[src/rtl/coin_acceptor_if.sv]
// Coin acceptor bus: raw sensor lines and busy in, coin code, reject pulse and queue level out.
interface coin_acceptor_if #(
   parameter int unsigned FIFO_DEPTH = 4
) ();

   localparam int unsigned LvlW = $clog2(FIFO_DEPTH) + 1;

   logic            nickel_det;
   logic            dime_det;
   logic            busy;
   logic [2:0]      coin;
   logic            coin_return;
   logic [LvlW-1:0] fifo_level;

   // Sensor/vending side: drives raw sensors and busy, consumes coin codes.
   modport master (
      output nickel_det,
      output dime_det,
      output busy,
      input  coin,
      input  coin_return,
      input  fifo_level
   );

   // Acceptor side.
   modport slave (
      input  nickel_det,
      input  dime_det,
      input  busy,
      output coin,
      output coin_return,
      output fifo_level
   );

endinterface

[src/rtl/coin_acceptor.sv]
// Coin acceptor front end: synchronises and debounces the nickel/dime sensors, queues detected
// coins and offers them one at a time to the vending FSM, never while it is dispensing.
module coin_acceptor #(
   parameter int unsigned DEBOUNCE_CYCLES = 4,
   parameter int unsigned FIFO_DEPTH      = 4
) (
   input logic            clock,
   input logic            reset,
   coin_acceptor_if.slave bus_io
);

   // Counter only ever holds 0 .. DEBOUNCE_CYCLES-1.
   localparam int unsigned CntW = (DEBOUNCE_CYCLES > 1) ? $clog2(DEBOUNCE_CYCLES) : 1;
   localparam int unsigned PtrW = $clog2(FIFO_DEPTH);
   localparam int unsigned LvlW = PtrW + 1;

   // Channel 0 = nickel, channel 1 = dime.
   logic [1:0]      raw;
   logic [1:0]      sync1_q;
   logic [1:0]      sync2_q;
   logic [1:0]      level_q;
   logic [1:0]      rise_q;
   logic [CntW-1:0] cnt_q [2];

   logic [1:0]      mem_q [FIFO_DEPTH];
   logic [PtrW-1:0] wr_ptr_q;
   logic [PtrW-1:0] rd_ptr_q;
   logic [LvlW-1:0] count_q;
   logic [LvlW-1:0] count_d;
   logic [2:0]      coin_q;
   logic            ret_q;

   logic            push_req;
   logic [1:0]      push_code;
   logic            jam;
   logic            full;
   logic            pop;
   logic            push;
   logic            overflow;

   assign raw = {bus_io.dime_det, bus_io.nickel_det};

   // Two-flop synchroniser plus per-channel debounce; rise_q marks the debounced 0->1 edge.
   always_ff @(posedge clock or posedge reset) begin
      if (reset) begin
         sync1_q <= '0;
         sync2_q <= '0;
         level_q <= '0;
         rise_q  <= '0;
         for (int c = 0; c < 2; c++) begin
            cnt_q[c] <= '0;
         end
      end else begin
         sync1_q <= raw;
         sync2_q <= sync1_q;
         for (int c = 0; c < 2; c++) begin
            rise_q[c] <= 1'b0;
            if (sync2_q[c] == level_q[c]) begin
               cnt_q[c] <= '0;
            end else if (cnt_q[c] == CntW'(DEBOUNCE_CYCLES - 1)) begin
               // This is the DEBOUNCE_CYCLES-th consecutive differing sample.
               level_q[c] <= ~level_q[c];
               rise_q[c]  <= ~level_q[c];
               cnt_q[c]   <= '0;
            end else begin
               cnt_q[c] <= cnt_q[c] + 1'b1;
            end
         end
      end
   end

   // Classify events, decide push/pop and reject conditions for this edge.
   always_comb begin
      push_req  = rise_q[0] ^ rise_q[1];
      jam       = rise_q[0] & rise_q[1];
      push_code = rise_q[1] ? 2'd2 : 2'd1;
      full      = (count_q == LvlW'(FIFO_DEPTH));
      // coin_q == 0 is the gap flag: guarantees a zero cycle between offered coins.
      pop       = (count_q != '0) && !bus_io.busy && (coin_q == 3'd0);
      push      = push_req && (!full || pop);
      overflow  = push_req && full && !pop;
      count_d   = count_q;
      if (push && !pop) begin
         count_d = count_q + 1'b1;
      end else if (pop && !push) begin
         count_d = count_q - 1'b1;
      end
   end

   // Coin queue storage, pointers, level and the registered outputs.
   always_ff @(posedge clock or posedge reset) begin
      if (reset) begin
         for (int i = 0; i < int'(FIFO_DEPTH); i++) begin
            mem_q[i] <= '0;
         end
         wr_ptr_q <= '0;
         rd_ptr_q <= '0;
         count_q  <= '0;
         coin_q   <= 3'd0;
         ret_q    <= 1'b0;
      end else begin
         if (push) begin
            mem_q[wr_ptr_q] <= push_code;
            wr_ptr_q        <= wr_ptr_q + 1'b1;
         end
         if (pop) begin
            rd_ptr_q <= rd_ptr_q + 1'b1;
         end
         count_q <= count_d;
         coin_q  <= pop ? {1'b0, mem_q[rd_ptr_q]} : 3'd0;
         ret_q   <= jam | overflow;
      end
   end

   assign bus_io.coin        = coin_q;
   assign bus_io.coin_return = ret_q;
   assign bus_io.fifo_level  = count_q;

endmodule

[src/flat_wrapper.sv]
// flat-port wrapper written by rule: the top's interface ports become plain ports
module coin_acceptor_flat 
#(
   parameter int unsigned DEBOUNCE_CYCLES = 4,
   parameter int unsigned FIFO_DEPTH      = 4
)
  (clock, reset, bus_io_nickel_det, bus_io_dime_det, bus_io_busy, bus_io_coin, bus_io_coin_return, bus_io_fifo_level);
  coin_acceptor_if #(.FIFO_DEPTH(FIFO_DEPTH)) bus_io_i ();
  input logic clock;
  input logic reset;
  input wire logic [$bits(bus_io_i.nickel_det)-1:0] bus_io_nickel_det;
  input wire logic [$bits(bus_io_i.dime_det)-1:0] bus_io_dime_det;
  input wire logic [$bits(bus_io_i.busy)-1:0] bus_io_busy;
  output wire logic [$bits(bus_io_i.coin)-1:0] bus_io_coin;
  output wire logic [$bits(bus_io_i.coin_return)-1:0] bus_io_coin_return;
  output wire logic [$bits(bus_io_i.fifo_level)-1:0] bus_io_fifo_level;
  assign bus_io_i.nickel_det = bus_io_nickel_det;
  assign bus_io_i.dime_det = bus_io_dime_det;
  assign bus_io_i.busy = bus_io_busy;
  assign bus_io_coin = bus_io_i.coin;
  assign bus_io_coin_return = bus_io_i.coin_return;
  assign bus_io_fifo_level = bus_io_i.fifo_level;
  coin_acceptor #(.DEBOUNCE_CYCLES(DEBOUNCE_CYCLES), .FIFO_DEPTH(FIFO_DEPTH)) u_core (.clock(clock), .reset(reset), .bus_io(bus_io_i));
endmodule
[config.mk]
export PLATFORM = asap7
export DESIGN_NAME = coin_acceptor_flat
export DESIGN_NICKNAME = d
export VERILOG_FILES = /design/src/rtl/coin_acceptor_if.sv /design/src/rtl/coin_acceptor.sv /design/src/flat_wrapper.sv
export SDC_FILE = /design/constraint.sdc
export NUM_CORES = 1
export LEC_CHECK = 0
export ABC_AREA = 1
export BUFFER_PORTS_ARGS = -buffer_cell BUFx4_ASAP7_75t_R
export CAP_MARGIN = 20
export CORE_ASPECT_RATIO = 0.6
export CORE_MARGIN = 2
export CORE_UTILIZATION = 30
export CORNER = TC
export DETAILED_ROUTE_END_ITERATION = 10
export GPL_ROUTABILITY_DRIVEN = 0
export PLACE_DENSITY = 0.6
export SLEW_MARGIN = 5
export SYNTH_ARGS = -nofsm -noshare
export SYNTH_HDL_FRONTEND = slang
export SYNTH_SLANG_ARGS = --single-unit
[constraint.sdc]
# times in ps, capacitances in fF
create_clock -name clock -period 220 [get_ports clock]
set_clock_uncertainty 15 [all_clocks]
set_input_delay 11 -clock clock [delete_from_list [all_inputs] [get_ports clock]]
set_output_delay 11 -clock clock [all_outputs]
set_load 1 [all_outputs]
Yosys cells after proc, flatten, opt, wreduce, memory -nomap -nowiden
Index checks and enable logic that the tools add are counted.
Operators by class
  reductions and logical operators: 18
  $add $sub $neg: 6
  equal/unequal tests: 5
  order comparisons: 3
  bitwise gates (word level): 9
  multiplexer cells: 18
Operators with widths (number)
  $mux W2: 9
  $add A2 B1 Y2 const B: 4
  $bwmux W8: 1
  $logic_and A1 B1 Y1: 8
  $ge A3 B3 Y1 const B: 2
  $mux W3: 2
  $not A2 Y3: 2
  $bmux W2 S2: 1
  $demux W2 S2: 1
  $eq A2 B2 Y1 const B: 2
  $logic_not A1 Y1: 4
  $mux W1: 4
  $not A1 Y1: 4
  $reduce_and A2 Y1: 2
  $add A3 B1 Y3 const B: 1
  $eq A3 B3 Y1 const B: 1
  $logic_not A3 Y1: 1
  $lt A3 B1 Y1 const B: 1
  $reduce_bool A3 Y1: 1
  $sub A3 B1 Y3 const B: 1
  $eq A1 B1 Y1: 2
  $reduce_bool A2 Y1: 1
  $and A1 B1 Y1: 1
  $logic_or A1 B1 Y1: 1
  other kinds (2): 2
Word-level totals
  input port bits: 5
  output and inout bits: 7
  bits in registers: 31
  logic and storage cells: 75

Depth between registers and ports, before layout
Gate-level depths: netlist of the first run.
  word-level depth: 9
  gate-level depth with buffers: 7
  mapped depth without buffers: 7

Least setup slack after synthesis of the first run
Ideal clock, no wire load.
  path type: register to register
  start: reg u_core.count_q[0], in the netlist u_core.bus_io.fifo_level[0]
  end: reg u_core.wr_ptr_q[1]
  arrival: 223.8 ps
  setup slack: -37.7 ps
  clock period less this slack: 257.7 ps
  cell stages (with the launch flop): 6
  data required time: 186.1 ps
  buffers on the path: 0
  library setup time: 18.9 ps
  cell sequence: DFFASRHQNx1 -> NAND2x1 -> NOR2x1 -> AOI21x1 -> NAND2x1 -> XOR2x2
Between the ends
  longest elaborated chain between the ends: 5
  elaborated cells between the ends (all ways): 7
  those cells by class: eq/ne (1); reduce/logical (6)
RTL lines
  start, declared: RTL line coin_acceptor.sv:28  | logic [LvlW-1:0] count_q;
  start signal, assigned: RTL line coin_acceptor.sv:109  | count_q <= count_d;
  $reduce_bool A3 Y1: RTL line coin_acceptor.sv:79  | pop = (count_q != '0) && !bus_io.busy && (coin_q == 3'd0);
  $logic_and A1 B1 Y1 (2 in series): RTL line coin_acceptor.sv:79
  $logic_or A1 B1 Y1 *: RTL line coin_acceptor.sv:80  | push = push_req && (!full || pop);
  $logic_and A1 B1 Y1 *: RTL line coin_acceptor.sv:80
  end signal, assigned: RTL line coin_acceptor.sv:104  | wr_ptr_q <= wr_ptr_q + 1'b1;
  end, declared: RTL line coin_acceptor.sv:26  | logic [PtrW-1:0] wr_ptr_q;
Mark *: on every way between the ends. The rest lies on a longest branch, timed or not.
A chain may end at the register's enable or synchronous reset.

Worst setup path after layout of the first run
  start: reg u_core.coin_q[0], in the netlist u_core.bus_io.coin[0]
  end: reg u_core.count_q[1], in the netlist u_core.bus_io.fifo_level[1]
Between the ends
  longest elaborated chain between the ends: 7
  elaborated cells between the ends (all ways): 10
  those cells by class: mux (1); reduce/logical (9)
RTL lines
  start, declared: RTL line coin_acceptor.sv:30  | logic [2:0] coin_q;
  start signal, assigned: RTL line coin_acceptor.sv:110  | coin_q <= pop ? {1'b0, mem_q[rd_ptr_q]} : 3'd0;
  $logic_not A3 Y1 *: RTL line coin_acceptor.sv:79
  $logic_and A1 B1 Y1 *: RTL line coin_acceptor.sv:79
  $logic_or A1 B1 Y1: RTL line coin_acceptor.sv:80
  $logic_and A1 B1 Y1: RTL line coin_acceptor.sv:80
  $logic_not A1 Y1: RTL line coin_acceptor.sv:85  | end else if (pop && !push) begin
  $logic_and A1 B1 Y1: RTL line coin_acceptor.sv:85
  $reduce_bool A2 Y1 (no line)
Marks and branches as above.

==> results.sh, run 1 <==
export IMPL_slew_viol_final=0
export IMPL_powerDensity_nw_per_um2=25900
export IMPL_setup_violations=17
export IMPL_wl_per_cell_um=1.34
export IMPL_yosysWarningCount=1
export IMPL_ant_nets=0
export IMPL_pwr_share_clk=0.158
export IMPL_vias=1580
export IMPL_fmax_mhz=4130
export IMPL_fp_dieW_um=15.5
export IMPL_critPathArrivalTime_ps=264
export IMPL_num_antenna_cells=0
export IMPL_synth_cell_area_um2=23.6
export IMPL_ios=12
export IMPL_wl_um=403
export IMPL_power_total_uw=851
export IMPL_fin_crit_sh=1.10
export IMPL_hold_viol=0
export IMPL_insertion_delay_ps=53
export IMPL_htree_levels=2
export IMPL_power_frac_comb=0.535
export IMPL_path_clk_slew_ps=19
export IMPL_tightestPinTransition_ps=98.0
export IMPL_power_frac_seq=0.306
export IMPL_p_sw_frac=0.388
export IMPL_post_drt_via_cell_ratio=5.27
export IMPL_violations="setup timing"
export IMPL_required_ps=241
export IMPL_rsz0062_at_grt="yes"
export IMPL_slew_headroom=0.694
export IMPL_cts_buffers=5
export IMPL_power_leakage_uw=0.0251
export IMPL_drt_m2_wl_um=202
export IMPL_hpwlAfterDp_um=293
export IMPL_layout_drive_gt1_share=0.361
export IMPL_synth_seq_cells=30
export IMPL_finalCriticalPeriod_ps=242
export IMPL_clockBufferDepth=2
export IMPL_grt_pass1_wl_um=666
export IMPL_p_int_uw=521
export IMPL_portBuffers=10
export IMPL_grt_total_usage=0.0306
export IMPL_grt_pass1_vias=1405
export IMPL_maxCapViolCount=0
export IMPL_area_growth_pct=39.1
export IMPL_die_y_um=10.9
export IMPL_tritoncts="built"
export IMPL_worstPathMaxFanout=4
export IMPL_synth_cell_types=23
export IMPL_worst_hold_path_type="in2reg"
export IMPL_grt_max_degree=31
export IMPL_grt_overflow_total=0
export IMPL_status="finished with violations"
export IMPL_initial_core_util=0.320
export IMPL_power_switching_uw=330
export IMPL_cp_start_kind="flop"
export IMPL_core_um2=73.8
export IMPL_placed_cell_area_um2=29.2
export IMPL_setup_ws_ps=-22.3
export IMPL_ir_drop_uv=5340
export IMPL_rows=24
export IMPL_wl_m4_um=35
export IMPL_wl_m3_um=163
export IMPL_worstSetupPathType="reg2reg"
export IMPL_drt_pre_antenna_iters=2
export IMPL_drtIter0Drc=32
export IMPL_ys_seq_area_frac=0.481
export IMPL_die_area_um2=168
export IMPL_fin_area_um2=32.9
export IMPL_route_detailed_drc=0
export IMPL_post_place_ws_ps=-26.4
export IMPL_cts_root_buffer="BUFx4"
export IMPL_placed_cells=268
export IMPL_syn_area_per_cell_um2=0.146
export IMPL_cts_num_sinks=30
export IMPL_cp_end_kind="flop"
export IMPL_fin_cells=300
export IMPL_synthCells=162
export IMPL_nets=256
==> cell usage in the layout (no fill, tap or decap), types with 9 or more instances in the layout <==
| master | instances |
|---|---|
| BUFx3 | 31 |
| DFFASRHQNx1 | 30 |
| TIEHIx1 | 30 |
| INVx1 | 25 |
| NAND2x1 | 20 |
| OAI21x1 | 14 |
| NOR2x1 | 13 |
| BUFx4 | 13 |
| BUFx2 | 11 |
| BUFx6f | 9 |
==> kinds of logic after synthesis <==
kind of cell | Yosys count | share of synthesized area
fa+ha+maj | 1 | 0.00555
other cells | 2 | 0.00370
buf+inv | 35 | 0.0802
flops | 30 | 0.481
simple gates | 62 | 0.262
xor+xnor | 8 | 0.0549
compound gates | 24 | 0.112
==> synth_stat cells <==
cell type	instances	area share
OAI21x1	14	0.069
MAJx2	1	0.0056
AO21x1	6	0.022
AND3x1	4	0.015
XOR2x1	1	0.0074
AOI21x1	2	0.0099
BUFx2	3	0.0093
NOR2x1	16	0.059
BUFx6f	2	0.012
TIEHIx1	1	0.0019
XOR2x2	3	0.020
INVx1	27	0.050
DFFASRHQNx1	30	0.48
NAND2x1	23	0.085
NAND3x1	9	0.061
OR3x1	5	0.019
NOR2x2	2	0.012
AND2x2	3	0.011
XNOR2x2	4	0.027
AO22x1	2	0.011
INVx2	2	0.0049
INVx4	1	0.0037
TIELOx1	1	0.0019
==> layout make-up <==
cell class | instances | area, um^2
Clock buffer | 8 | 0.962
Tap cell | 48 | 1.40
Tie cell | 31 | 1.36
Sequential cell | 30 | 11.4
Timing Repair Buffer | 58 | 5.57
Multi-Input combinational cell | 95 | 10.8
Fill cell | 381 | 41.0
Inverter | 30 | 1.44
==> worst paths after layout <==
kind                            slack, ps                          end  depth (start not counted)                   from
worst max-delay path                  -22  u_core.bus_io.fifo_level[1]                          6  u_core.bus_io.coin[0]
worst min-delay path                   12  u_core.bus_io.fifo_level[2]                          6            bus_io_busy
worst max register to register        -22  u_core.bus_io.fifo_level[1]                          6  u_core.bus_io.coin[0]
worst min register to register         32            u_core.sync2_q[1]                          1      u_core.sync1_q[1]
max in group asynchronous             145              u_core.mem_q[3]                          5                  reset
min in group asynchronous              13            u_core.sync1_q[0]                          5                  reset
==> layer usage <==
layer / vias to the layer above / global-route usage / share of wire
M7: - / 0 / 0
M6: 0 / 0 / 0
M5: 0 / 0.00506 / 0.0050
M4: 7 / 0.0159 / 0.087
M3: 61 / 0.0462 / 0.40
M2: 874 / 0.0832 / 0.50
M1: 638 / - / -
==> per-stage QoR <==
stage / util / setup TNS, ps / hold WS [ps]
2_1_floorplan: - / -260 / -14.4
3_3_place_gp: 0.395 / -261 / 8.58
3_5_place_dp: 0.395 / -275 / 8.62
4_1_cts: 0.433 / -289 / 11.8
5_1_grt: 0.445 / -462 / 12.6
6_report: 0.445 / -314 / 11.9
==> sequential cells by signal (all words and copies together), names as in the netlist, 2 cells and up <==
name and cells:
u_core.mem_q 8, u_core.cnt_q 4, u_core.bus_io.fifo_level 3, u_core.bus_io.coin 2, u_core.level_q 2, u_core.rd_ptr_q 2
u_core.rise_q 2, u_core.sync1_q 2, u_core.sync2_q 2, u_core.wr_ptr_q 2
==> worst max-delay path: stages (launching register included) <==
cell and delay, ps:
DFFASRHQNx1 73, NAND3x1 38, AOI21x1 30, BUFx6f 26
NAND2x2 17, NAND3x1 13, NAND2x1 12
==> power groups by stage <==
stage                     clock network, uW  logic [uW]  registers, uW
final                                   135         456            261
after global routing                    144         477            264
after CTS                               137         424            261
after detailed placement                  0         379            268
after global placement                    0         379            267
after floorplan                           0         282            259
==> timing repair <==
item | CTS | global route
pin swaps | 19 | 11
resized for setup | 6 | 11
hold buffers | 10 | 0
endpoints found under the hold margin | 32 | 0
setup endpoints to repair | 19 | 19
setup buffers | 11 | 4
gates cloned | 0 | 1
(Power assumes the default switching activity.)
==> run 2, diff against run 1 <==
--- a/config.mk
+++ b/config.mk
@@ -14,7 +14,7 @@
 export CORNER = TC
 export DETAILED_ROUTE_END_ITERATION = 10
 export GPL_ROUTABILITY_DRIVEN = 0
-export PLACE_DENSITY = 0.6
+export PLACE_DENSITY = 0.58
 export SLEW_MARGIN = 5
 export SYNTH_ARGS = -nofsm -noshare
 export SYNTH_HDL_FRONTEND = slang
==> constraint.sdc (replaced) <==
# times in ps, capacitances in fF
create_clock -name clock -period 241 [get_ports clock]
set_clock_uncertainty 15 [all_clocks]
set_input_delay 12.05 -clock clock [delete_from_list [all_inputs] [get_ports clock]]
set_output_delay 12.05 -clock clock [all_outputs]
set_load 1 [all_outputs]
==> run 2 against run 1 <==
Against the previous run:
- the flow finishes with violations (hold timing)
- design area decreased by 3.6%
- count of clock-buffer cells in the layout did not move
- combinational power decreased by 19%
- critical path depth unchanged
==> results.sh, run 2 (synthesis gave the netlist of run 1 again) <==
export IMPL_multiInputGateArea_um2=10.7
export IMPL_initial_core_util=0.320
export IMPL_ant_nets=0
export IMPL_fin_cells=291
export IMPL_holdWs_ps=-1.49
export IMPL_grt_pass1_wl_um=674
export IMPL_area_growth_pct=34.1
export IMPL_drt_pre_antenna_iters=3
export IMPL_tritoncts="built"
export IMPL_drt_m2_wl_um=195
export IMPL_critPathArrivalTime_ps=265
export IMPL_wl_um=407
export IMPL_r2r_cells=6
export IMPL_path_clk_slew_ps=19
export IMPL_layout_common_cells="DFFASRHQNx1, TIEHIx1, BUFx3"
export IMPL_fin_area_um2=31.7
export IMPL_grt_pass1_vias=1398
export IMPL_sequential_cell_area_um2=11.4
export IMPL_worstReg2RegStart="u_core.bus_io.coin[1]"
export IMPL_status="finished with violations"
export IMPL_cts_num_sinks=30
export IMPL_post_drt_via_cell_ratio=5.29
export IMPL_power_switching_uw=293
export IMPL_ir_drop_uv=4230
export IMPL_power_frac_seq=0.327
export IMPL_powerDensity_nw_per_um2=23100
export IMPL_r2r_slack_ps=0.6
export IMPL_finalCriticalPeriod_ps=240
export IMPL_placed_cells=261
export IMPL_hpwlAfterDp_um=301
export IMPL_portBuffers=10
export IMPL_power_leakage_uw=0.0231
export IMPL_core_um2=73.8
export IMPL_worstPathMaxFanout=3
export IMPL_cts_buffers=5
export IMPL_final_setup_tns_ps=0
export IMPL_r2r_end="u_core.wr_ptr_q[0]"
export IMPL_layout_drive_gt1_share=0.333
export IMPL_pwr_share_clk=0.171
export IMPL_required_ps=265
export IMPL_hold_viol=9
export IMPL_fmax_mhz=4160
export IMPL_wl_m3_um=160
export IMPL_slew_headroom=0.703
export IMPL_cp_start_kind="flop"
export IMPL_die_area_um2=168
export IMPL_wl_m4_um=45
export IMPL_route_detailed_drc=0
export IMPL_clockBufferDepth=2
export IMPL_p_sw_frac=0.400
export IMPL_fp_dieW_um=15.5
export IMPL_htree_levels=2
export IMPL_fill_cells=394
export IMPL_setup_violations=0
export IMPL_nets=247
export IMPL_wl_per_cell_um=1.40
export IMPL_violations="hold timing"
export IMPL_p_int_uw=439
export IMPL_post_place_ws_ps=-3.92
export IMPL_largest_reg_flops=8
export IMPL_registers_top_by_ff_count="u_core.mem_q"
export IMPL_grt_max_degree=31
export IMPL_worstSetupPathType="reg2reg"
export IMPL_vias=1539
export IMPL_rows=24
export IMPL_grt_overflow_total=0
export IMPL_tightestPinTransition_ps=95.0
export IMPL_insertion_delay_ps=55
export IMPL_rsz0062_at_grt="yes"
export IMPL_die_y_um=10.9
export IMPL_placed_cell_area_um2=28.5
export IMPL_slew_viol_final=0
export IMPL_cts_root_buffer="BUFx4"
export IMPL_cp_end_kind="flop"
export IMPL_ios=12
export IMPL_maxCapViolCount=0
export IMPL_setup_ws_ps=0.638
export IMPL_fin_crit_sh=0.997
export IMPL_drtIter0Drc=21
export IMPL_power_frac_comb=0.503
export IMPL_num_antenna_cells=0
export IMPL_worst_hold_path_type="in2async"
export IMPL_grt_total_usage=0.0316
[run 2: changes by cell type in the layout (fill, tap and decap cells not counted), sizes merged]
cell | before | now
BUF | 66 | 57
[run 2: metrics by stage]
step	total power, uW	hold slack [ps]	util
finish	732	-1.49	0.429
CTS	703	0.764	0.413
floorplan	494	-13.3	-
detailed placement	574	9.65	0.386
global placement	572	9.64	0.386
global route	762	0.609	0.429
[run 2: power by group through the flow]
| stage | clock network [uW] | registers, uW | logic (uW) |
|---|---|---|---|
| 3_3_place_gp | 0 | 244 | 328 |
| 5_1_grt | 131 | 243 | 388 |
| 2_1_floorplan | 0 | 236 | 258 |
| 4_1_cts | 126 | 241 | 336 |
| 6_report | 125 | 239 | 368 |
| 3_5_place_dp | 0 | 245 | 329 |
[run 2: cell type report]
class,instances,area share
Sequential cell,30,0.359
Multi-Input combinational cell,95,0.338
Timing Repair Buffer,49,0.141
Inverter,30,0.0446
Tap cell,48,0.0442
Tie cell,31,0.0428
Clock buffer,8,0.0304
[run 2: per-layer routing]
layer | track usage | part of all wire | vias up
M1 | - | - | 620
M2 | 0.0804 | 0.48 | 846
M3 | 0.0474 | 0.39 | 63
M4 | 0.0200 | 0.11 | 10
M5 | 0.00796 | 0.012 | 0
M6 | 0 | 0 | 0
M7 | 0 | 0 | -
[run 2: worst max-delay path by stage]
| stage | startpoint | end | slack [ps] | cells after the start |
|---|---|---|---|---|
| after CTS | u_core.bus_io.fifo_level[0] | u_core.wr_ptr_q[1] | -6 | 5 |
| after global placement | u_core.rise_q[1] | u_core.mem_q[2] | -4 | 6 |
| after detailed placement | u_core.bus_io.coin[1] | u_core.bus_io.fifo_level[2] | -4 | 5 |
| final | u_core.bus_io.coin[1] | u_core.wr_ptr_q[0] | 0.6 | 6 |
| after floorplan | u_core.bus_io.fifo_level[0] | u_core.wr_ptr_q[1] | -12 | 5 |
| after global routing | u_core.bus_io.coin[0] | u_core.mem_q[2] | -7 | 7 |
[run 2: what timing repair did]
item | CTS | global route
pin swaps | 5 | 15
cloned | 0 | 1
gates resized for setup | 0 | 8
hold buffers | 9 | 0
hold endpoints to repair | 32 | 0
endpoints found under the setup margin | 8 | 14
setup buffers | 4 | 8
[run 2: critical path, cell delays in order (launching register included)]
cell and delay, ps:
DFFASRHQNx1 64, BUFx3 26, NAND3x1 24, AOI21x1 22, BUFx3 25, BUFx3 18, XOR2x2 31
